Note: the PDK is modified. The flow below ran on ASAP7 with modified .lib files, in which the cells' delays, pin capacitances and power were randomly rescaled. The results are therefore not those of the original ASAP7. The other PDK files (.lef, .gds, wire RC) are unchanged.

File: config.mk
export PLATFORM = asap7
export DESIGN_NAME = wb_button_reporter_flat
export DESIGN_NICKNAME = d
export VERILOG_FILES = /design/src/rtl/wb_button_pkg.sv /design/src/rtl/wb_button_reporter_if.sv /design/src/rtl/button_debouncer.sv /design/src/rtl/wb_button_reporter.sv /design/src/flat_wrapper.sv
export SDC_FILE = /design/constraint.sdc
export NUM_CORES = 1
export LEC_CHECK = 0
export BC_NLDM_LIB_FILES = /design/modified/asap7sc7p5t_AO_RVT_FF_nldm_211120.lib /design/modified/asap7sc7p5t_INVBUF_RVT_FF_nldm_220122.lib /design/modified/asap7sc7p5t_OA_RVT_FF_nldm_211120.lib /design/modified/asap7sc7p5t_SIMPLE_RVT_FF_nldm_211120.lib /design/modified/asap7sc7p5t_SEQ_RVT_FF_nldm_220123.lib
export BUFFER_PORTS_ARGS = -buffer_cell BUFx4_ASAP7_75t_R
export CORE_UTILIZATION = 55
export CORNER = BC
export DETAILED_ROUTE_END_ITERATION = 10
export PLACE_DENSITY = 0.73
export SYNTH_ARGS = -nofsm -noshare
export SYNTH_HDL_FRONTEND = slang
export SYNTH_SLANG_ARGS = --single-unit
File: constraint.sdc
# times in ps, capacitances in fF
create_clock -name clk_i -period 400 [get_ports clk_i]
set_clock_uncertainty 20 [all_clocks]
set_input_delay 40 -clock clk_i [delete_from_list [all_inputs] [get_ports clk_i]]
set_output_delay 40 -clock clk_i [all_outputs]
set_load 1 [all_outputs]
File: src/rtl/wb_button_pkg.sv
// Shared types and event-field helpers for the button reporter.
package wb_button_pkg;

    typedef enum logic [1:0] {
        ST_IDLE    = 2'd0,
        ST_REQ     = 2'd1,
        ST_WAIT    = 2'd2,
        ST_BACKOFF = 2'd3
    } wb_state_e;

    // Width of the button-index field; a single button still takes one bit.
    function automatic int idx_width(input int n_buttons);
        return (n_buttons <= 1) ? 1 : $clog2(n_buttons);
    endfunction

    // The press/release level always sits in the top data bit.
    function automatic int level_bit(input int dat_width);
        return dat_width - 1;
    endfunction

    function automatic int min1(input int v);
        return (v < 1) ? 1 : v;
    endfunction

endpackage

File: src/rtl/wb_button_reporter_if.sv
// Controller-side pipelined Wishbone write bus (no address); names follow the controller view.
interface wb_button_reporter_if #(
    parameter int DAT_WIDTH = 8
);
    logic                 cyc_o;
    logic                 stb_o;
    logic                 we_o;
    logic [DAT_WIDTH-1:0] dat_o;
    logic                 ack_i;
    logic                 err_i;
    logic                 rty_i;
    logic                 stall_i;

    modport master (
        output cyc_o, stb_o, we_o, dat_o,
        input  ack_i, err_i, rty_i, stall_i
    );

    modport slave (
        input  cyc_o, stb_o, we_o, dat_o,
        output ack_i, err_i, rty_i, stall_i
    );
endinterface

File: src/rtl/button_debouncer.sv
// One button: 2-flop synchroniser plus stability counter; a level change commits only when granted.
module button_debouncer
    import wb_button_pkg::*;
#(
    parameter int DEBOUNCE_CYCLES = 16
) (
    input  logic clk_i,
    input  logic rst_i,
    input  logic btn_i,
    input  logic grant_i,
    output logic ready_o,
    output logic level_o
);
    localparam int CW = min1($clog2(DEBOUNCE_CYCLES));
    localparam logic [CW-1:0] THRESH = CW'(DEBOUNCE_CYCLES - 1);

    logic          sync1_q, sync2_q;
    logic          db_q, db_d;
    logic [CW-1:0] cnt_q, cnt_d;
    logic          differ;

    always_ff @(posedge clk_i or negedge rst_i) begin
        if (!rst_i) begin
            sync1_q <= 1'b0;
            sync2_q <= 1'b0;
            db_q    <= 1'b0;
            cnt_q   <= '0;
        end else begin
            sync1_q <= btn_i;
            sync2_q <= sync1_q;
            db_q    <= db_d;
            cnt_q   <= cnt_d;
        end
    end

    always_comb begin
        differ  = sync2_q ^ db_q;
        ready_o = differ && (cnt_q == THRESH);
        level_o = ~db_q;
        cnt_d   = cnt_q;
        db_d    = db_q;
        if (!differ) begin
            cnt_d = '0;
        end else if (cnt_q != THRESH) begin
            cnt_d = cnt_q + 1'b1;
        end else if (grant_i) begin
            // Without a grant the counter parks at threshold until arbitration frees up.
            cnt_d = '0;
            db_d  = ~db_q;
        end
    end

endmodule

File: src/rtl/wb_button_reporter.sv
// Debounced button edges become events, queued and written one per Wishbone cycle with retry/timeout.
module wb_button_reporter
    import wb_button_pkg::*;
#(
    parameter int N_BUTTONS       = 4,
    parameter int DAT_WIDTH       = 8,
    parameter int DEBOUNCE_CYCLES = 16,
    parameter int FIFO_DEPTH      = 4,
    parameter int MAX_RETRIES     = 3,
    parameter int TIMEOUT_CYCLES  = 255
) (
    input  logic                 clk_i,
    input  logic                 rst_i,
    input  logic [N_BUTTONS-1:0] btn_i,
    wb_button_reporter_if.master wb,
    output logic                 overflow_o,
    output logic                 wr_err_o,
    output logic                 busy_o
);
    localparam int IDX_W = idx_width(N_BUTTONS);
    localparam int LVL   = level_bit(DAT_WIDTH);
    localparam int PTR_W = min1($clog2(FIFO_DEPTH));
    localparam int RTY_W = min1($clog2(MAX_RETRIES + 1));
    localparam int TMO_W = min1($clog2(TIMEOUT_CYCLES + 1));
    localparam logic [RTY_W-1:0] RTY_MAX  = RTY_W'(MAX_RETRIES);
    localparam logic [TMO_W-1:0] TMO_LAST = TMO_W'(TIMEOUT_CYCLES - 1);

    // Debouncers and commit arbitration
    logic [N_BUTTONS-1:0] ready, grant, new_lvl;
    logic                 push;
    logic [DAT_WIDTH-1:0] push_dat;

    for (genvar g = 0; g < N_BUTTONS; g++) begin : g_btn
        button_debouncer #(.DEBOUNCE_CYCLES(DEBOUNCE_CYCLES)) u_db (
            .clk_i   (clk_i),
            .rst_i   (rst_i),
            .btn_i   (btn_i[g]),
            .grant_i (grant[g]),
            .ready_o (ready[g]),
            .level_o (new_lvl[g])
        );
    end

    always_comb begin
        grant    = '0;
        push     = 1'b0;
        push_dat = '0;
        for (int i = 0; i < N_BUTTONS; i++) begin
            if (ready[i] && !push) begin
                grant[i]            = 1'b1;
                push                = 1'b1;
                push_dat[IDX_W-1:0] = IDX_W'(i);
                push_dat[LVL]       = new_lvl[i];
            end
        end
    end

    // Event FIFO; the extra pointer bit separates full from empty.
    logic [DAT_WIDTH-1:0] mem_q [FIFO_DEPTH];
    logic [PTR_W:0]       wr_ptr_q, rd_ptr_q;
    logic                 empty, full, pop, push_ok;
    logic [DAT_WIDTH-1:0] head;

    assign empty   = (wr_ptr_q == rd_ptr_q);
    assign full    = (wr_ptr_q[PTR_W] != rd_ptr_q[PTR_W]) &&
                     (wr_ptr_q[PTR_W-1:0] == rd_ptr_q[PTR_W-1:0]);
    assign push_ok = push && (!full || pop);
    assign head    = mem_q[rd_ptr_q[PTR_W-1:0]];

    always_ff @(posedge clk_i) begin
        if (push_ok) mem_q[wr_ptr_q[PTR_W-1:0]] <= push_dat;
    end

    always_ff @(posedge clk_i or negedge rst_i) begin
        if (!rst_i) begin
            wr_ptr_q <= '0;
            rd_ptr_q <= '0;
        end else begin
            if (push_ok) wr_ptr_q <= wr_ptr_q + 1'b1;
            if (pop)     rd_ptr_q <= rd_ptr_q + 1'b1;
        end
    end

    // Wishbone FSM
    wb_state_e        state_q, state_d;
    logic [RTY_W-1:0] retry_q, retry_d;
    logic [TMO_W-1:0] tmo_q, tmo_d;
    logic             overflow_q, wr_err_q, set_err, sample;
    logic             cyc, stb;
    logic [DAT_WIDTH-1:0] dat;

    always_ff @(posedge clk_i or negedge rst_i) begin
        if (!rst_i) begin
            state_q    <= ST_IDLE;
            retry_q    <= '0;
            tmo_q      <= '0;
            overflow_q <= 1'b0;
            wr_err_q   <= 1'b0;
        end else begin
            state_q    <= state_d;
            retry_q    <= retry_d;
            tmo_q      <= tmo_d;
            overflow_q <= overflow_q | (push && full && !pop);
            wr_err_q   <= wr_err_q | set_err;
        end
    end

    always_comb begin
        state_d = state_q;
        retry_d = retry_q;
        tmo_d   = tmo_q;
        pop     = 1'b0;
        set_err = 1'b0;
        // Terminations count only on the acceptance cycle or while waiting.
        sample  = ((state_q == ST_REQ) && !wb.stall_i) || (state_q == ST_WAIT);
        case (state_q)
            ST_IDLE: begin
                if (!empty) begin
                    state_d = ST_REQ;
                    retry_d = '0;
                end
            end
            ST_BACKOFF: state_d = ST_REQ;
            default: begin
                if (sample) begin
                    if (wb.err_i) begin
                        pop     = 1'b1;
                        set_err = 1'b1;
                        state_d = ST_IDLE;
                    end else if (wb.rty_i) begin
                        if (retry_q < RTY_MAX) begin
                            retry_d = retry_q + 1'b1;
                            state_d = ST_BACKOFF;
                        end else begin
                            pop     = 1'b1;
                            set_err = 1'b1;
                            state_d = ST_IDLE;
                        end
                    end else if (wb.ack_i) begin
                        pop     = 1'b1;
                        state_d = ST_IDLE;
                    end else if (state_q == ST_REQ) begin
                        state_d = ST_WAIT;
                        tmo_d   = '0;
                    end else if (tmo_q == TMO_LAST) begin
                        pop     = 1'b1;
                        set_err = 1'b1;
                        state_d = ST_IDLE;
                    end else begin
                        tmo_d = tmo_q + 1'b1;
                    end
                end
            end
        endcase
    end

    always_comb begin
        cyc = (state_q == ST_REQ) || (state_q == ST_WAIT);
        stb = (state_q == ST_REQ);
        dat = cyc ? head : '0;
    end

    assign wb.cyc_o   = cyc;
    assign wb.stb_o   = stb;
    assign wb.we_o    = cyc;
    assign wb.dat_o   = dat;
    assign overflow_o = overflow_q;
    assign wr_err_o   = wr_err_q;
    assign busy_o     = !empty || cyc;

endmodule

File: src/flat_wrapper.sv
// flat-port wrapper written by rule: the top's interface ports become plain ports
module wb_button_reporter_flat import wb_button_pkg::*;
#(
    parameter int N_BUTTONS       = 4,
    parameter int DAT_WIDTH       = 8,
    parameter int DEBOUNCE_CYCLES = 16,
    parameter int FIFO_DEPTH      = 4,
    parameter int MAX_RETRIES     = 3,
    parameter int TIMEOUT_CYCLES  = 255
)
  (clk_i, rst_i, btn_i, overflow_o, wr_err_o, busy_o, wb_cyc_o, wb_stb_o, wb_we_o, wb_dat_o, wb_ack_i, wb_err_i, wb_rty_i, wb_stall_i);
  wb_button_reporter_if #(.DAT_WIDTH(DAT_WIDTH)) wb_i ();
  input  logic clk_i;
  input  logic rst_i;
  input  logic [N_BUTTONS-1:0] btn_i;
  output logic overflow_o;
  output logic wr_err_o;
  output logic busy_o;
  output wire logic [$bits(wb_i.cyc_o)-1:0] wb_cyc_o;
  output wire logic [$bits(wb_i.stb_o)-1:0] wb_stb_o;
  output wire logic [$bits(wb_i.we_o)-1:0] wb_we_o;
  output wire logic [$bits(wb_i.dat_o)-1:0] wb_dat_o;
  input wire logic [$bits(wb_i.ack_i)-1:0] wb_ack_i;
  input wire logic [$bits(wb_i.err_i)-1:0] wb_err_i;
  input wire logic [$bits(wb_i.rty_i)-1:0] wb_rty_i;
  input wire logic [$bits(wb_i.stall_i)-1:0] wb_stall_i;
  assign wb_cyc_o = wb_i.cyc_o;
  assign wb_stb_o = wb_i.stb_o;
  assign wb_we_o = wb_i.we_o;
  assign wb_dat_o = wb_i.dat_o;
  assign wb_i.ack_i = wb_ack_i;
  assign wb_i.err_i = wb_err_i;
  assign wb_i.rty_i = wb_rty_i;
  assign wb_i.stall_i = wb_stall_i;
  wb_button_reporter #(.N_BUTTONS(N_BUTTONS), .DAT_WIDTH(DAT_WIDTH), .DEBOUNCE_CYCLES(DEBOUNCE_CYCLES), .FIFO_DEPTH(FIFO_DEPTH), .MAX_RETRIES(MAX_RETRIES), .TIMEOUT_CYCLES(TIMEOUT_CYCLES)) u_core (.clk_i(clk_i), .rst_i(rst_i), .btn_i(btn_i), .wb(wb_i), .overflow_o(overflow_o), .wr_err_o(wr_err_o), .busy_o(busy_o));
endmodule
File: asap7_excerpts/config.mk
# From asap7/config.mk (excerpt)
# A value set with ?= is a default, which the design's own settings replace.
export DONT_USE_CELLS          = *x1p*_ASAP7* *xp*_ASAP7*
export DONT_USE_CELLS          += SDF* ICG*
export PLACE_DENSITY ?= 0.60
export MIN_ROUTING_LAYER       ?= M2
export MIN_CLK_ROUTING_LAYER   ?= M4
export MAX_ROUTING_LAYER       ?= M7
File: asap7_excerpts/tech.lef
# From asap7/lef/asap7_tech_1x_201209.lef (excerpt)
LAYER M1
  TYPE ROUTING ;
  DIRECTION VERTICAL ;
  PITCH 0.036 ;
  WIDTH 0.018 ;
END M1
LAYER M2
  TYPE ROUTING ;
  DIRECTION HORIZONTAL ;
  WIDTH 0.018 ;
  PITCH 0.045 0.036 ;
END M2
LAYER M3
  TYPE ROUTING ;
  DIRECTION VERTICAL ;
  PITCH 0.036 ;
  WIDTH 0.018 ;
END M3
LAYER M4
  TYPE ROUTING ;
  DIRECTION HORIZONTAL ;
  PITCH 0.048 ;
  WIDTH 0.024 ;
END M4
LAYER M5
  TYPE ROUTING ;
  DIRECTION VERTICAL ;
  PITCH 0.048 ;
  WIDTH 0.024 ;
END M5
LAYER M6
  TYPE ROUTING ;
  DIRECTION HORIZONTAL ;
  PITCH 0.064 ;
  WIDTH 0.032 ;
END M6
LAYER M7
  TYPE ROUTING ;
  DIRECTION VERTICAL ;
  PITCH 0.064 ;
  WIDTH 0.032 ;
  TYPE ROUTING ;
  DIRECTION VERTICAL ;
END M7
# From asap7/lef/asap7sc7p5t_28_R_1x_220121a.lef (excerpt)
SITE asap7sc7p5t
  CLASS CORE ;
  SIZE 0.054 BY 0.270 ;
END asap7sc7p5t
File: asap7_excerpts/setRC.tcl
# From asap7/setRC.tcl (excerpt)
# kohm/um and fF/um, for estimates until the routed wires are extracted.
set_layer_rc -layer M2 -resistance 4.62311E-02 -capacitance 1.84542E-01
set_layer_rc -layer M3 -resistance 3.63251E-02 -capacitance 1.53955E-01
set_layer_rc -layer M4 -resistance 2.03083E-02 -capacitance 1.89434E-01
set_layer_rc -layer M5 -resistance 1.93005E-02 -capacitance 1.71593E-01
set_layer_rc -layer M6 -resistance 1.18619E-02 -capacitance 1.76146E-01
set_layer_rc -layer M7 -resistance 1.25311E-02 -capacitance 1.47030E-01
set_wire_rc -signal -resistance 3.23151E-02 -capacitance 1.73323E-01
set_wire_rc -clock -resistance 5.13971E-02 -capacitance 1.44549E-01
File: asap7_excerpts/modified/cells.lib
/* modified .lib (not the original values) */
/* Excerpt of the modified library that the flow read. Cells: for some kinds of gate, the type with
   the most instances after synthesis of run 1. It also covers part of the worst setup path after
   synthesis of run 1. Delay tables are given for some arcs of that path, cut to the rows and
   columns near its slews and loads. Where several tables fit an arc's edges, the slowest sets its
   delay; tables that set no delay on this path are left out. The other tables are samples, cut to
   their first index points. All files have the units and conditions of the first. Everything else
   is left out. */
/* /design/modified/asap7sc7p5t_AO_RVT_FF_nldm_211120.lib (modified) */
library (asap7sc7p5t_AO_RVT_FF_nldm_211120) {
  delay_model : table_lookup;
  capacitive_load_unit (1,ff);
  leakage_power_unit : "1pW";
  time_unit : "1ps";
  voltage_unit : "1V";
  nom_voltage : 0.77;
  lu_table_template (delay_template_7x7_x1) {
    variable_1 : input_net_transition;
    variable_2 : total_output_net_capacitance;
  }
  cell (AO21x1_ASAP7_75t_R) {
    area : 0.08748;
    leakage_power () {
      value : 51.6695;
    }
    pin (Y) {
      direction : output;
      function : "(A1 * A2) + (B)";
      timing () {
        related_pin : "A1";
        timing_sense : positive_unate;
        timing_type : combinational;
        cell_rise (delay_template_7x7_x1) {
          index_1 ("5, 10, 20");
          index_2 ("0.72, 1.44, 2.88");
          values ( \
            "11.6902, 13.8468, 17.7096", \
            "12.5226, 14.6827, 18.5404", \
            "13.9008, 16.1004, 19.9991" \
          );
        }
      }
    }
    pin (A1) {
      direction : input;
      capacitance : 0.452606;
    }
    pin (A2) {
      direction : input;
      capacitance : 0.462946;
    }
    pin (B) {
      direction : input;
      capacitance : 0.463158;
    }
  }
}
/* /design/modified/asap7sc7p5t_INVBUF_RVT_FF_nldm_220122.lib (modified) */
library (asap7sc7p5t_INVBUF_RVT_FF_nldm_211120) {
  lu_table_template (delay_template_7x7_x1) {
    variable_1 : input_net_transition;
    variable_2 : total_output_net_capacitance;
  }
  cell (BUFx2_ASAP7_75t_R) {
    area : 0.0729;
    leakage_power () {
      value : 81.7599;
    }
    pin (Y) {
      direction : output;
      function : "A";
    }
    pin (A) {
      direction : input;
      capacitance : 0.41547;
    }
  }
  cell (BUFx6f_ASAP7_75t_R) {
    area : 0.1458;
    pin (Y) {
      direction : output;
      function : "A";
      timing () {
        related_pin : "A";
        timing_sense : positive_unate;
        timing_type : combinational;
        cell_fall (delay_template_7x7_x1) {
          index_1 ("10, 20, 40");
          index_2 ("2.88, 5.76, 11.52");
          values ( \
            "10.8257, 12.1371, 14.3735", \
            "13.3169, 14.6486, 16.844", \
            "16.8923, 18.2979, 20.5951" \
          );
        }
      }
    }
    pin (A) {
      direction : input;
      capacitance : 0.959875;
    }
  }
  cell (INVx1_ASAP7_75t_R) {
    area : 0.04374;
    leakage_power () {
      value : 30.6592;
    }
    pin (Y) {
      direction : output;
      function : "!A";
      timing () {
        related_pin : "A";
        timing_sense : negative_unate;
        timing_type : combinational;
        cell_rise (delay_template_7x7_x1) {
          index_1 ("5, 10, 20");
          index_2 ("0.72, 1.44");
          values ( \
            "5.81731, 8.02926", \
            "7.47277, 9.91282", \
            "9.81556, 13.0567" \
          );
        }
      }
    }
    pin (A) {
      direction : input;
      capacitance : 0.485438;
    }
  }
}
/* /design/modified/asap7sc7p5t_OA_RVT_FF_nldm_211120.lib (modified) */
library (asap7sc7p5t_OA_RVT_FF_nldm_211120) {
  lu_table_template (delay_template_7x7_x1) {
    variable_1 : input_net_transition;
    variable_2 : total_output_net_capacitance;
  }
  power_lut_template (power_template_7x7_x1) {
    variable_1 : input_transition_time;
    variable_2 : total_output_net_capacitance;
  }
  cell (OA211x2_ASAP7_75t_R) {
    area : 0.11664;
    pin (Y) {
      direction : output;
      function : "(A1 * B * C) + (A2 * B * C)";
      timing () {
        related_pin : "C";
        timing_sense : positive_unate;
        timing_type : combinational;
        when : "(A1 * A2 * B)";
        cell_fall (delay_template_7x7_x1) {
          index_1 ("10, 20, 40, 80");
          index_2 ("1.44, 2.88, 5.76");
          values ( \
            "33.8313, 37.2742, 42.7343", \
            "37.7025, 41.1512, 46.5935", \
            "46.0743, 49.5253, 54.952", \
            "60.3039, 63.9757, 69.6339" \
          );
        }
      }
    }
    pin (A1) {
      direction : input;
      capacitance : 0.492461;
    }
    pin (A2) {
      direction : input;
      capacitance : 0.519081;
    }
    pin (B) {
      direction : input;
      capacitance : 0.397685;
    }
    pin (C) {
      direction : input;
      capacitance : 0.407008;
    }
  }
  cell (OAI21x1_ASAP7_75t_R) {
    area : 0.11664;
    leakage_power () {
      value : 108.058;
    }
    pin (Y) {
      direction : output;
      function : "(!A1 * !A2) + (!B)";
      timing () {
        related_pin : "A1";
        timing_sense : negative_unate;
        timing_type : combinational;
        cell_rise (delay_template_7x7_x1) {
          index_1 ("20, 40");
          index_2 ("0.72, 1.44");
          values ( \
            "13.7374, 16.4899", \
            "17.7687, 21.3489" \
          );
        }
      }
      internal_power () {
        related_pin : "B";
        when : "(!A1 * A2)";
        rise_power (power_template_7x7_x1) {
          index_1 ("5, 10");
          index_2 ("0.72, 1.44");
          values ( \
            "0.573864, 0.58496", \
            "0.56057, 0.567265" \
          );
        }
      }
    }
    pin (A1) {
      direction : input;
      capacitance : 1.12768;
    }
    pin (A2) {
      direction : input;
      capacitance : 0.981817;
    }
    pin (B) {
      direction : input;
      capacitance : 1.25479;
    }
  }
}
/* /design/modified/asap7sc7p5t_SIMPLE_RVT_FF_nldm_211120.lib (modified) */
library (asap7sc7p5t_SIMPLE_RVT_FF_nldm_250407) {
  lu_table_template (delay_template_7x7) {
    variable_1 : input_net_transition;
    variable_2 : total_output_net_capacitance;
  }
  power_lut_template (power_template_7x7) {
    variable_1 : input_transition_time;
    variable_2 : total_output_net_capacitance;
  }
  cell (AND2x2_ASAP7_75t_R) {
    area : 0.08748;
    cell_leakage_power : 89.5617;
    leakage_power () {
      value : 89.5617;
    }
    pin (Y) {
      direction : output;
      function : "(A * B)";
      timing () {
        related_pin : "A";
        timing_sense : positive_unate;
        timing_type : combinational;
        cell_rise (delay_template_7x7) {
          index_1 ("5, 10, 20");
          index_2 ("1.44, 2.88, 5.76");
          values ( \
            "19.7907, 23.1795, 29.0251", \
            "21.1117, 24.4972, 30.3352", \
            "23.4692, 26.8727, 32.7279" \
          );
        }
      }
    }
    pin (A) {
      direction : input;
      capacitance : 0.469387;
    }
    pin (B) {
      direction : input;
      capacitance : 0.478919;
    }
  }
  cell (NAND2x1_ASAP7_75t_R) {
    area : 0.08748;
    cell_leakage_power : 59.1485;
    leakage_power () {
      value : 59.1485;
    }
    pin (Y) {
      direction : output;
      function : "(!A) + (!B)";
      timing () {
        related_pin : "A";
        timing_sense : negative_unate;
        timing_type : combinational;
        cell_rise (delay_template_7x7) {
          index_1 ("5, 10, 20");
          index_2 ("0.72, 1.44, 2.88");
          values ( \
            "7.057, 8.87905, 12.4209", \
            "8.54852, 10.3815, 13.9474", \
            "11.1878, 13.3687, 17.0752" \
          );
        }
      }
      internal_power () {
        related_pin : "B";
        rise_power (power_template_7x7) {
          index_1 ("5, 10, 20");
          index_2 ("0.72, 1.44, 2.88");
          values ( \
            "0.305611, 0.334131, 0.360227", \
            "0.278735, 0.303479, 0.332261", \
            "0.269234, 0.284037, 0.303896" \
          );
        }
      }
    }
    pin (A) {
      direction : input;
      capacitance : 0.971082;
    }
    pin (B) {
      direction : input;
      capacitance : 0.972495;
    }
  }
  cell (NOR2x1_ASAP7_75t_R) {
    area : 0.08748;
    cell_leakage_power : 37.6158;
    leakage_power () {
      value : 37.6158;
    }
    pin (Y) {
      direction : output;
      function : "(!A * !B)";
      timing () {
        related_pin : "A";
        timing_sense : negative_unate;
        timing_type : combinational;
        cell_rise (delay_template_7x7) {
          index_1 ("5, 10, 20");
          index_2 ("0.72, 1.44");
          values ( \
            "9.06105, 11.5838", \
            "10.6886, 13.2919", \
            "12.7854, 15.8892" \
          );
        }
      }
    }
    pin (A) {
      direction : input;
      capacitance : 1.05676;
    }
    pin (B) {
      direction : input;
      capacitance : 1.07106;
    }
  }
  cell (OR3x1_ASAP7_75t_R) {
    area : 0.08748;
    cell_leakage_power : 74.9909;
    leakage_power () {
      value : 74.9909;
    }
    pin (Y) {
      direction : output;
      function : "(A) + (B) + (C)";
      timing () {
        related_pin : "A";
        timing_sense : positive_unate;
        timing_type : combinational;
        cell_fall (delay_template_7x7) {
          index_1 ("40, 80");
          index_2 ("0.72, 1.44, 2.88");
          values ( \
            "38.7385, 42.5919, 48.9713", \
            "48.4076, 52.339, 58.7638" \
          );
        }
      }
    }
    pin (A) {
      direction : input;
      capacitance : 0.555641;
    }
    pin (B) {
      direction : input;
      capacitance : 0.521209;
    }
    pin (C) {
      direction : input;
      capacitance : 0.549328;
    }
  }
  cell (OR3x2_ASAP7_75t_R) {
    area : 0.10206;
    pin (Y) {
      direction : output;
      function : "(A) + (B) + (C)";
      timing () {
        related_pin : "B";
        timing_sense : positive_unate;
        timing_type : combinational;
        cell_fall (delay_template_7x7) {
          index_1 ("20, 40");
          index_2 ("2.88, 5.76");
          values ( \
            "43.9783, 50.876", \
            "50.1449, 57.1244" \
          );
        }
      }
    }
    pin (A) {
      direction : input;
      capacitance : 0.556385;
    }
    pin (B) {
      direction : input;
      capacitance : 0.521164;
    }
    pin (C) {
      direction : input;
      capacitance : 0.546897;
    }
  }
  cell (OR4x2_ASAP7_75t_R) {
    area : 0.11664;
    pin (Y) {
      direction : output;
      function : "(A) + (B) + (C) + (D)";
      timing () {
        related_pin : "B";
        timing_sense : positive_unate;
        timing_type : combinational;
        cell_fall (delay_template_7x7) {
          index_1 ("5, 10");
          index_2 ("2.88, 5.76");
          values ( \
            "48.4, 56.0636", \
            "49.7902, 57.45" \
          );
        }
      }
    }
    pin (A) {
      direction : input;
      capacitance : 0.55841;
    }
    pin (B) {
      direction : input;
      capacitance : 0.521875;
    }
    pin (C) {
      direction : input;
      capacitance : 0.519931;
    }
    pin (D) {
      direction : input;
      capacitance : 0.535258;
    }
  }
  cell (TIEHIx1_ASAP7_75t_R) {
    area : 0.04374;
    cell_leakage_power : 0.804307;
    leakage_power () {
      value : 0.804307;
    }
    pin (H) {
      direction : output;
      function : "1";
    }
  }
  cell (XNOR2x2_ASAP7_75t_R) {
    area : 0.16038;
    cell_leakage_power : 129.667;
    leakage_power () {
      value : 129.667;
    }
    pin (Y) {
      direction : output;
      function : "(A * B) + (!A * !B)";
      timing () {
        related_pin : "A";
        timing_sense : non_unate;
        timing_type : combinational;
        cell_rise (delay_template_7x7) {
          index_1 ("5, 10, 20");
          index_2 ("1.44, 2.88, 5.76");
          values ( \
            "18.2471, 20.2424, 23.8247", \
            "19.2638, 21.2639, 24.8426", \
            "21.0434, 23.0409, 26.6288" \
          );
        }
      }
    }
    pin (A) {
      direction : input;
      capacitance : 0.76839;
    }
    pin (B) {
      direction : input;
      capacitance : 0.720181;
    }
  }
}
/* /design/modified/asap7sc7p5t_SEQ_RVT_FF_nldm_220123.lib (modified) */
library (asap7sc7p5t_SEQ_RVT_FF_nldm_220123) {
  lu_table_template (delay_template_7x7) {
    variable_1 : input_net_transition;
    variable_2 : total_output_net_capacitance;
  }
  power_lut_template (passive_power_template_7x1) {
    variable_1 : input_transition_time;
  }
  cell (DFFASRHQNx1_ASAP7_75t_R) {
    area : 0.37908;
    leakage_power () {
      value : 234.525;
    }
    pin (QN) {
      direction : output;
      function : "IQN";
      timing () {
        related_pin : "CLK";
        timing_sense : non_unate;
        timing_type : rising_edge;
        cell_fall (delay_template_7x7) {
          index_1 ("5, 10");
          index_2 ("1.44, 2.88, 5.76, 11.52");
          values ( \
            "60.2566, 69.6673, 84.021, 107.169", \
            "62.5471, 71.9588, 86.3081, 109.456" \
          );
        }
      }
    }
    pin (CLK) {
      direction : input;
      capacitance : 0.337112;
      internal_power () {
        when : "(!D * !RESETN * !SETN * !QN)";
        rise_power (passive_power_template_7x1) {
          index_1 ("5, 10");
          values ( \
            "0.444885, 0.438448" \
          );
        }
      }
    }
    pin (D) {
      direction : input;
      capacitance : 0.417697;
    }
    pin (RESETN) {
      direction : input;
      capacitance : 0.537949;
    }
    pin (SETN) {
      direction : input;
      capacitance : 0.780188;
    }
    ff (IQN,IQNN) {
      clear : "!SETN";
      clocked_on : "CLK";
      next_state : "!D";
      preset : "!RESETN";
    }
  }
}
The following results are with the modified .lib, not the original.
=== After elaboration in Yosys (flattened, before gate mapping) ===
Memory sizes are Yosys's and may differ from the RTL's.
Index checks and enable logic that the tools add are counted.

* Register bits: 48
* RAM bits: 12
* Input port bits: 10
* Output and inout port bits: 14
* Logic and storage cells: 170
* Memories kept: 1

* $add $sub $neg: 8
* Order comparisons: 1
* Equal/unequal tests: 22
* Muxes and demuxes: 59
* Bitwise logic cells: 19
* Reductions and logical operators: 37

{| class="wikitable"
|+ Memory list
! memory !! words !! width !! read ports !! clocked after memory_dff !! wr ports !! RTL line !! text
|-
| u_core.mem_q || 4 || 3 || 1 || 0 || 1 || wb_button_reporter.sv:59 || <nowiki>logic [DAT_WIDTH-1:0] mem_q [FIFO_DEPTH];</nowiki>
|}

{| class="wikitable"
|+ Operators with widths
! kind !! number
|-
| two-way mux 4 bit || 12
|-
| two-way mux 2 bit || 15
|-
| two-way mux 1 bit || 27
|-
| two-way mux 8 bit || 3
|-
| adder 4 x 1 -> 4 bit (second input constant) || 4
|-
| equality test 4 bit (second input constant) || 4
|-
| != test 4 bit (second input constant) || 4
|-
| AND reduction 3 bit || 5
|-
| inverter 1 bit || 13
|-
| logical AND 1 bit || 12
|-
| != test 3 x 2 -> 1 bit (second input constant) || 4
|-
| AND reduction 6 bit || 2
|-
| adder 8 x 1 -> 8 bit (second input constant) || 1
|-
| equality test 8 bit (second input constant) || 1
|-
| case mux 2 bit (2 select lines) || 2
|-
| zero test 1 bit || 7
|-
| nonzero test 7 bit || 1
|-
| adder 3 x 1 -> 3 bit (second input constant) || 2
|-
| nonzero test 2 bit || 3
|-
| equality test 2 bit (second input constant) || 2
|-
| logical OR 1 bit || 4
|-
| != test 2 bit (second input constant) || 2
|-
| XOR 1 bit || 4
|-
| equality test 3 bit || 1
|-
| other kinds (10) || 11
|}

=== Depth between registers and ports, before layout ===
Gate-level depths: netlist of run 1.

* Depth after elaboration: 15
* Mapped depth: 8
* Mapped depth without buffers: 6

=== By module ===
Synthesis of run 1 repeated with hierarchy kept, for this count alone.

* Cells, all modules: 332
* Area, all modules: 47.618 um^2

{| class="wikitable"
|+ Modules (own cells, without submodules)
! module !! instances !! cells each !! area an instance (um^2) !! seq. area each (um^2)
|-
| wb_button_reporter || 1 || 216 || 28.198 || 11.081
|-
| button_debouncer || 4 || 29 || 4.855 || 2.654
|}

=== Worst setup path after synthesis of run 1 ===
OpenSTA, ideal clock, no wires.

* Kind: reg2reg
* From: reg u_core.g_btn[2].u_db.cnt_q[0]
* To: mem u_core.mem_q[1][0] (netlist name)
* Setup time: 20.3 ps
* Data arrival time: 280.1 ps
* Required time: 359.7 ps
* Setup slack: 79.6 ps
* Cell stages (with the launch flop): 7
* Buffers on the path: 1
* Period minus slack after synthesis: 320.4 ps
* Path through: DFFASRHQNx1 > OR3x1 > OR3x2 > OA211x2 > BUFx6f > OR4x2 > OAI21x1

* Cells in the longest elaborated chain, start to end: 10
* Elaborated cells on any way between the ends: 12
* Those cells by class: 1 x eq/ne; 6 x mux; 5 x reduce/logical

{| class="wikitable"
|+ Ends and longest elaborated chain
! what !! RTL line !! text
|-
| from (decl) || button_debouncer.sv:19 || <nowiki>logic [CW-1:0] cnt_q, cnt_d;</nowiki>
|-
| from (signal assigned) || button_debouncer.sv:32 || <nowiki>cnt_q <= cnt_d;</nowiki>
|-
| equality test 4 bit (*) || button_debouncer.sv:38 || <nowiki>ready_o = differ && (cnt_q == THRESH);</nowiki>
|-
| logical AND 1 bit (*) || button_debouncer.sv:38 ||
|-
| logical AND 1 bit (*) || wb_button_reporter.sv:49 || <nowiki>if (ready[i] && !push) begin</nowiki>
|-
| two-way mux 1 bit || wb_button_reporter.sv:49 ||
|-
| zero test 1 bit || wb_button_reporter.sv:49 ||
|-
| logical AND 1 bit || wb_button_reporter.sv:49 ||
|-
| two-way mux 1 bit || wb_button_reporter.sv:49 ||
|-
| logical AND 1 bit || wb_button_reporter.sv:67 || <nowiki>assign push_ok = push && (!full || pop);</nowiki>
|-
| two-way mux 1 bit || wb_button_reporter.sv:71 || <nowiki>if (push_ok) mem_q[wr_ptr_q[PTR_W-1:0]] <= push_dat;</nowiki>
|-
| two-way mux 1 bit (implied by the code) || wb_button_reporter.sv:71 ||
|-
| to (decl) || wb_button_reporter.sv:59 ||
|}

Mark *: on every way between the ends. The rest lies on a longest branch, timed or not.

=== Worst setup path after layout of run 1 ===
* From: reg u_core.g_btn[0].u_db.cnt_q[0]
* To: mem u_core.mem_q[3][0] (netlist name)

* Cells in the longest elaborated chain, start to end: 15
* Elaborated cells on any way between the ends: 18
* Those cells by class: 1 x eq/ne; 9 x mux; 8 x reduce/logical

{| class="wikitable"
|+ Ends and longest elaborated chain
! what !! RTL line
|-
| from (decl) || button_debouncer.sv:19
|-
| from (signal assigned) || button_debouncer.sv:32
|-
| equality test 4 bit (*) || button_debouncer.sv:38
|-
| logical AND 1 bit (*) || button_debouncer.sv:38
|-
| two-way mux 1 bit (*) || wb_button_reporter.sv:49
|-
| zero test 1 bit || wb_button_reporter.sv:49
|-
| logical AND 1 bit || wb_button_reporter.sv:49
|-
| two-way mux 1 bit || wb_button_reporter.sv:49
|-
| zero test 1 bit || wb_button_reporter.sv:49
|-
| logical AND 1 bit || wb_button_reporter.sv:49
|-
| two-way mux 1 bit || wb_button_reporter.sv:49
|-
| zero test 1 bit || wb_button_reporter.sv:49
|-
| logical AND 1 bit || wb_button_reporter.sv:49
|-
| two-way mux 1 bit || wb_button_reporter.sv:49
|-
| logical AND 1 bit || wb_button_reporter.sv:67
|-
| two-way mux 1 bit || wb_button_reporter.sv:71
|-
| two-way mux 1 bit (implied by the code) || wb_button_reporter.sv:71
|}

Marks and branches as above.

=== The excerpt's cells in the synthesized netlist of run 1 ===
{| class="wikitable"
|+ Cells by type
! cell !! number !! total area (um^2)
|-
| DFFASRHQNx1 || 48 || 18.196
|-
| INVx1 || 42 || 1.837
|-
| NAND2x1 || 24 || 2.100
|-
| BUFx2 || 20 || 1.458
|-
| OAI21x1 || 17 || 1.983
|-
| OR3x1 || 17 || 1.487
|-
| AND2x2 || 16 || 1.400
|-
| AO21x1 || 15 || 1.312
|-
| NOR2x1 || 15 || 1.312
|-
| OA211x2 || 11 || 1.283
|-
| XNOR2x2 || 10 || 1.604
|-
| BUFx6f || 2 || 0.292
|-
| OR4x2 || 2 || 0.233
|-
| OR3x2 || 1 || 0.102
|-
| TIEHIx1 || 1 || 0.044
|-
| types not in the excerpt (19) || 84 || 12.131
|-
| all cells || 325 || 46.773
|}

=== Slew, load and delay along the worst setup path after synthesis of run 1 ===
OpenSTA, ideal clock, no wires.

* Kind: reg2reg
* Clock arrival at the launching flip-flop: 0.0 ps

{| class="wikitable"
|+ Arc by arc
! cell !! pins !! transitions !! input slew (ps) !! fanout !! output load (fF) !! cell delay (ps)
|-
| DFFASRHQNx1 || CLK -> QN || rise -> fall || 0.0 || 4 || 3.23 || 69.1
|-
| OR3x1 || A -> Y || fall -> fall || 42.5 || 3 || 1.78 || 44.7
|-
| OR3x2 || B -> Y || fall -> fall || 21.2 || 7 || 4.37 || 47.9
|-
| OA211x2 || C -> Y || fall -> fall || 26.3 || 1 || 0.96 || 39.2
|-
| BUFx6f || A -> Y || fall -> fall || 11.9 || 7 || 5.76 || 12.6
|-
| OR4x2 || B -> Y || fall -> fall || 6.8 || 4 || 4.22 || 52.5
|-
| OAI21x1 || A1 -> Y || fall -> rise || 28.5 || 1 || 0.42 || 14.1
|}

* Data arrival time: 280.1 ps
* Required time: 359.7 ps
* Setup slack: 79.6 ps

The following results are with the modified .lib, not the original.
==> flow_summary.ini, run 1 <==
[clock_network]
cts-root-buf = BUFx2
clk_latency_ps = 31
postCtsHoldBufs = 14
htreeDepth = 3
cts_tree = built
postCtsSetupRepairBufs = 0
clk_path_buf_depth = 2
cts.sinks = 60
cts_buffers = 9
cts_resized = 0
clk_pin_slew_ps = 14

[setup_path]
cpPeakStageDelay_ps = 76
cp_data_required_time_ps = 393
arrival_ps = 342
crit_path_cell_trace = OR4x1, OA22x2, OA211x2, OR4x2, OAI22x1
worstPathMaxFanout = 7
reg2reg_slack_ps = 51
critPathBufInv = 0
worstSetupPathType = register to register
cp_top_family = simple AND/OR/NAND/NOR gates
slowest_stage = DFFASRHQNx1
cp-end-kind = register
crit_path_start_kind = register

[synth]
synth_seq_cells = 60
synth_ff_type = DFFASRHQNx1
syn_inst = 325
synthDistinctLibCells = 34
ys_seq_area_share_pct = 46.4
yosys_warnings = 1
synthArstFlopShare_pct = 80.0
synth_area_sq_um = 46.8
syn-mean-instance-area_sq_um = 0.144

[die]
io_pins = 24
coreArea_sq_um = 81.8
start_util_pct = 57.2
dieArea_sq_um = 126
row_count = 33
die_w_um = 11.2
fp.dieH_um = 11.2

[sta]
tightest_slew_ps = 101
slew_headroom_pct = 68.3
hold_viol_final = 0
totalNegativeSetupSlack_ps = 0
rsz0062_at_grt = no
setup_viol = 0
fmax_mhz = 2860
fin_crit_ps = 349
maxSlewViolCount = 0
period_share_pct = 87.3

[grt]
grt_usage_pct = 7.27
grt_max_degree = 49
overflow = 0
grt_pass1_wl_mm = 1.19
first_global_vias = 2766

[run_status]
status = finished clean

[power]
ir_worst_vdd_mv = 4.43
total_power_uw = 740
power.density_mw_per_mm2 = 13700
leakage_uw = 0.0276

[worst_hold_path]
hp-class = input port to async pin

[run]
cap_violations = 0

[drt]
drt_iter0_markers = 82
viasPerCell = 6.30
via_count = 2965
wirelength_um = 681
drt-pass1-iter-count = 4
drc = 0
avgRoutedWirePerCell_um = 1.45
ant_nets = 0

[finish]
final_layout_size_suffix_gt1_share_pct = 29.4
diodes = 0
layout_common_cells = 48 x DFFASRHQNx1, 48 x TIEHIx1, 42 x INVx1
final_nets = 410
area_growth_pct = 15.2
stdcell_count = 471

[placed_design]
placed_cells = 441
dpl.hpwl_um = 501
portBuffers = 18
place_congestion = 0.553
==> cell usage after synthesis, drive strengths merged, types with 6 or more instances <==
cell type / count / area (sq um)
OR4: 6 / 0.642
BUF: 22 / 1.75
AO21: 15 / 1.31
DFFHQN: 12 / 3.50
OR3: 20 / 1.85
OAI21: 17 / 1.98
AND3: 11 / 0.962
OA21: 9 / 0.919
AND2: 16 / 1.40
OR2: 6 / 0.525
NAND2: 24 / 2.10
XNOR2: 10 / 1.60
XOR2: 10 / 1.60
AOI22: 8 / 1.17
AOI21: 6 / 0.700
DFFASRHQN: 48 / 18.2
INV: 42 / 1.84
NOR2: 15 / 1.31
OA211: 11 / 1.28
==> per-stage QoR <==
stage / instance area [sq um] / hold WS, ps / setup slack, ps / util, %
final: 53.9 / 2.58 / 50.9 / 65.9
after global routing: 53.9 / 7.00 / 42.4 / 65.9
after CTS: 53.9 / 8.29 / 51.4 / 65.9
after detailed placement: 51.3 / 15.9 / 54.8 / 62.7
after global placement: 51.3 / 16.2 / 59.6 / 62.7
after floorplan: 49.0 / -5.19 / 79.6 / -
==> cell families after synthesis <==
kind of cell              share of synthesized area [%]
and+or+nand+nor                                    20.6
other                                             0.187
buffers and inverters                              7.67
AOI/OAI and AO/OA                                  18.3
DFF                                                46.4
xor gates and xnor gates                           6.86
==> area by class of cell <==
| type | instances | area (sq um) |
|---|---|---|
| Multi-Input combinational cell | 199 | 21.4 |
| Inverter | 42 | 1.84 |
| Clock buffer | 15 | 1.50 |
| Tap cell | 66 | 1.92 |
| Sequential cell | 60 | 21.7 |
| Fill cell | 434 | 27.9 |
| Tie cell | 53 | 2.32 |
| Timing Repair Buffer | 35 | 3.12 |
| Clock inverter | 1 | 0.0729 |
==> final timing paths <==
check / startpoint / to / depth (start not counted)
min in group clk_i: btn_i[3] / u_core.g_btn[3].u_db.sync1_q / 4
max: u_core.g_btn[0].u_db.cnt_q[0] / u_core.mem_q[3][0] / 5
min: rst_i / u_core.wr_err_o / 3
max reg2reg: u_core.g_btn[0].u_db.cnt_q[0] / u_core.mem_q[3][0] / 5
min reg2reg: u_core.g_btn[2].u_db.sync1_q / u_core.g_btn[2].u_db.sync2_q / 1
max in group asynchronous: rst_i / u_core.g_btn[3].u_db.cnt_q[2] / 3
==> tightest hold or removal path, delay by kind of cell <==
kind | cells | cell delay (ps)
buffers and inverters | 3 | 55
==> layer usage <==
layer | wire [um] | vias up | part of all wire (%) | global-route usage [%]
M3 | 320 | 157 | 47 | 13.7
M6 | 0 | 0 | 0 | 0
M2 | 268 | 1609 | 39 | 17.3
M7 | 0 | - | 0 | 0
M1 | - | 1173 | - | -
M4 | 69 | 26 | 10 | 2.13
M5 | 23 | 0 | 3.4 | 2.78
==> registers in the layout (all words and copies together), names as in the netlist <==
name	flops
u_core.wr_ptr_q	3
u_core.g_btn.u_db.sync1_q	4
u_core.tmo_q	8
u_core.g_btn.u_db.sync2_q	4
u_core.g_btn.u_db.db_q	4
u_core.retry_q	2
u_core.mem_q	12
u_core.rd_ptr_q	3
u_core.overflow_o	1
u_core.wr_err_o	1
u_core.g_btn.u_db.cnt_q	16
u_core.state_q	2
==> power breakdown <==
| group | internal (uW) | switching [uW] |
|---|---|---|
| clock | 73.8 | 58.2 |
| sequential | 324 | 49.8 |
| combinational | 143 | 90.8 |
No activity file was read; power rests on OpenSTA's default activity.
==> run 2, diff against run 1 <==
--- a/config.mk
+++ b/config.mk
@@ -10,6 +10,7 @@
 export CORE_UTILIZATION = 55
 export CORNER = BC
 export DETAILED_ROUTE_END_ITERATION = 10
+export MAX_ROUTING_LAYER = M5
 export PLACE_DENSITY = 0.73
 export SYNTH_ARGS = -nofsm -noshare
 export SYNTH_HDL_FRONTEND = slang
The following results are with the modified .lib, not the original.
==> run 2 against run 1 <==
Non-clock buffer count stayed put. Clock-buffer cell count is 2 lower. Maximum frequency hardly changed. Routed wire length is 0.73% higher. Power is 0.60% lower. Final area is 0.16% lower. Clock power is 4% lower. Setup slack worse by 0.22 ps. Critical endpoint unchanged. Largest power group unchanged. Highest routed layer unchanged.
==> flow_summary.ini, run 2 (synthesized netlist as in run 1, its figures left out) <==
[run_status]
status = finished clean

[power]
p_switching_uw = 202
ir_worst_vdd_mv = 4.42
switching_share_pct = 27.5
leakage_uw = 0.0276
total_power_uw = 735
internal-power_uw = 533
power_frac_seq_pct = 50.8
combPwrFrac_pct = 31.9
power.density_mw_per_mm2 = 13700
clkPwrFrac_pct = 17.3

[finish]
final_nets = 410
largest_reg_flops = 16
layout_common_cells = 48 x DFFASRHQNx1, 48 x TIEHIx1, 42 x INVx1
largest-register = u_core.g_btn.u_db.cnt_q
area_growth_pct = 15.0
diodes = 0
nFillCells = 439
final_layout_size_suffix_gt1_share_pct = 29.4
postLayoutCoreUtil_pct = 65.8

[grt]
grt_usage_pct = 9.51
first_global_vias = 2802
overflow = 0
grt_pass1_wl_mm = 1.19
grt_max_degree = 49

[worst_hold_path]
hp-class = input port to async pin

[setup_path]
arrival_ps = 343
crit_path_start_kind = register
worstSetupPathType = register to register
cp_data_required_time_ps = 394
cp-end-kind = register
worstPathMaxFanout = 7

[clock_network]
clk_pin_slew_ps = 14
cts_buffers = 9
cts-root-buf = BUFx2
cts_resized = 0
cts.sinks = 60
htreeDepth = 3
cts_tree = built
clk_latency_ps = 32
clk_path_buf_depth = 2

[drt]
via_count = 2962
viasPerCell = 6.29
dr_wl_m3_um = 325
drc = 0
drt-pass1-iter-count = 3
drt_iter0_markers = 77
wirelength_um = 686
avgRoutedWirePerCell_um = 1.46
ant_nets = 0
wl_m4_um = 63
drt-m2-wl_um = 277

[sta]
rsz0062_at_grt = no
period_share_pct = 87.3
fin_crit_ps = 349
maxSlewViolCount = 0
totalNegativeSetupSlack_ps = 0
setup_viol = 0
hold_viol_final = 0
tightest_slew_ps = 93.8
fmax_mhz = 2860
slew_headroom_pct = 70.7

[run]
cap_violations = 0

[die]
fp.dieH_um = 11.2
coreArea_sq_um = 81.8
dieArea_sq_um = 126
io_pins = 24
row_count = 33
start_util_pct = 57.2
die_w_um = 11.2

[placed_design]
dpl.hpwl_um = 513
place_congestion = 0.590
portBuffers = 18
-- run 2: cell count changes in the layout (fill, tap and decap cells not counted), sizes merged --
cell / change
BUF: -2
INV: +2
-- run 2: worst paths after layout --
kind | to | slack [ps] | cells after the start | from
worst max register to register | u_core.mem_q[3][0] | 51 | 5 | u_core.g_btn[0].u_db.cnt_q[0]
max in group asynchronous | u_core.g_btn[3].u_db.cnt_q[3] | 327 | 3 | rst_i
worst min-delay path | u_core.tmo_q[0] | 5 | 3 | rst_i
worst min register to register | u_core.g_btn[1].u_db.sync2_q | 22 | 1 | u_core.g_btn[1].u_db.sync1_q
worst max-delay path | u_core.mem_q[3][0] | 51 | 5 | u_core.g_btn[0].u_db.cnt_q[0]
min in group clk_i | u_core.g_btn[2].u_db.sync1_q | 9 | 4 | btn_i[2]
-- run 2: final cells by class --
type | instances | area (sq um) | share of cell area (%)
Tie cell | 53 | 2.32 | 4.31
Clock buffer | 13 | 1.27 | 2.36
Multi-Input combinational cell | 199 | 21.4 | 39.8
Clock inverter | 3 | 0.219 | 0.407
Timing Repair Buffer | 35 | 3.12 | 5.80
Inverter | 42 | 1.84 | 3.42
Tap cell | 66 | 1.92 | 3.58
Sequential cell | 60 | 21.7 | 40.3
-- run 2: worst max-delay path, stage by stage, from the launching register on --
cell         delay [ps]
DFFASRHQNx1          77
OR4x1                68
OA22x2               41
OA211x2              47
OR4x2                60
OAI22x1              16
-- run 2: per-stage QoR --
step | area, sq um | hold slack [ps] | std cells | worst slack (ps)
after floorplan | 49.0 | -5.19 | 376 | 79.6
after CTS | 53.8 | 7.58 | 471 | 50.3
after detailed placement | 51.3 | 15.9 | 441 | 55.0
final | 53.8 | 4.50 | 471 | 50.7
after global placement | 51.3 | 16.3 | 441 | 59.5
after global routing | 53.8 | 6.12 | 471 | 42.6
-- run 2: layer usage --
layer | up-vias | GRT usage [%] | part of all wire [%]
M6 | 0 | - | 0
M4 | 21 | 2.13 | 9.2
M5 | 0 | 2.68 | 2.8
M2 | 1621 | 17.4 | 40
M3 | 147 | 13.8 | 47
M1 | 1173 | - | -
M7 | - | - | 0
-- run 2: power groups by stage --
stage                     clock network [uW]  registers, uW  logic [uW]
final                                    127            374         234
after global routing                     136            377         247
after CTS                                129            374         235
after detailed placement                   0            380         232
after global placement                     0            380         230
after floorplan                            0            360         219
-- run 2: what timing repair did --
item / CTS / global route
setup buffers: 0 / 0
hold endpoints to repair: 52 / 0
hold buffers: 14 / 0
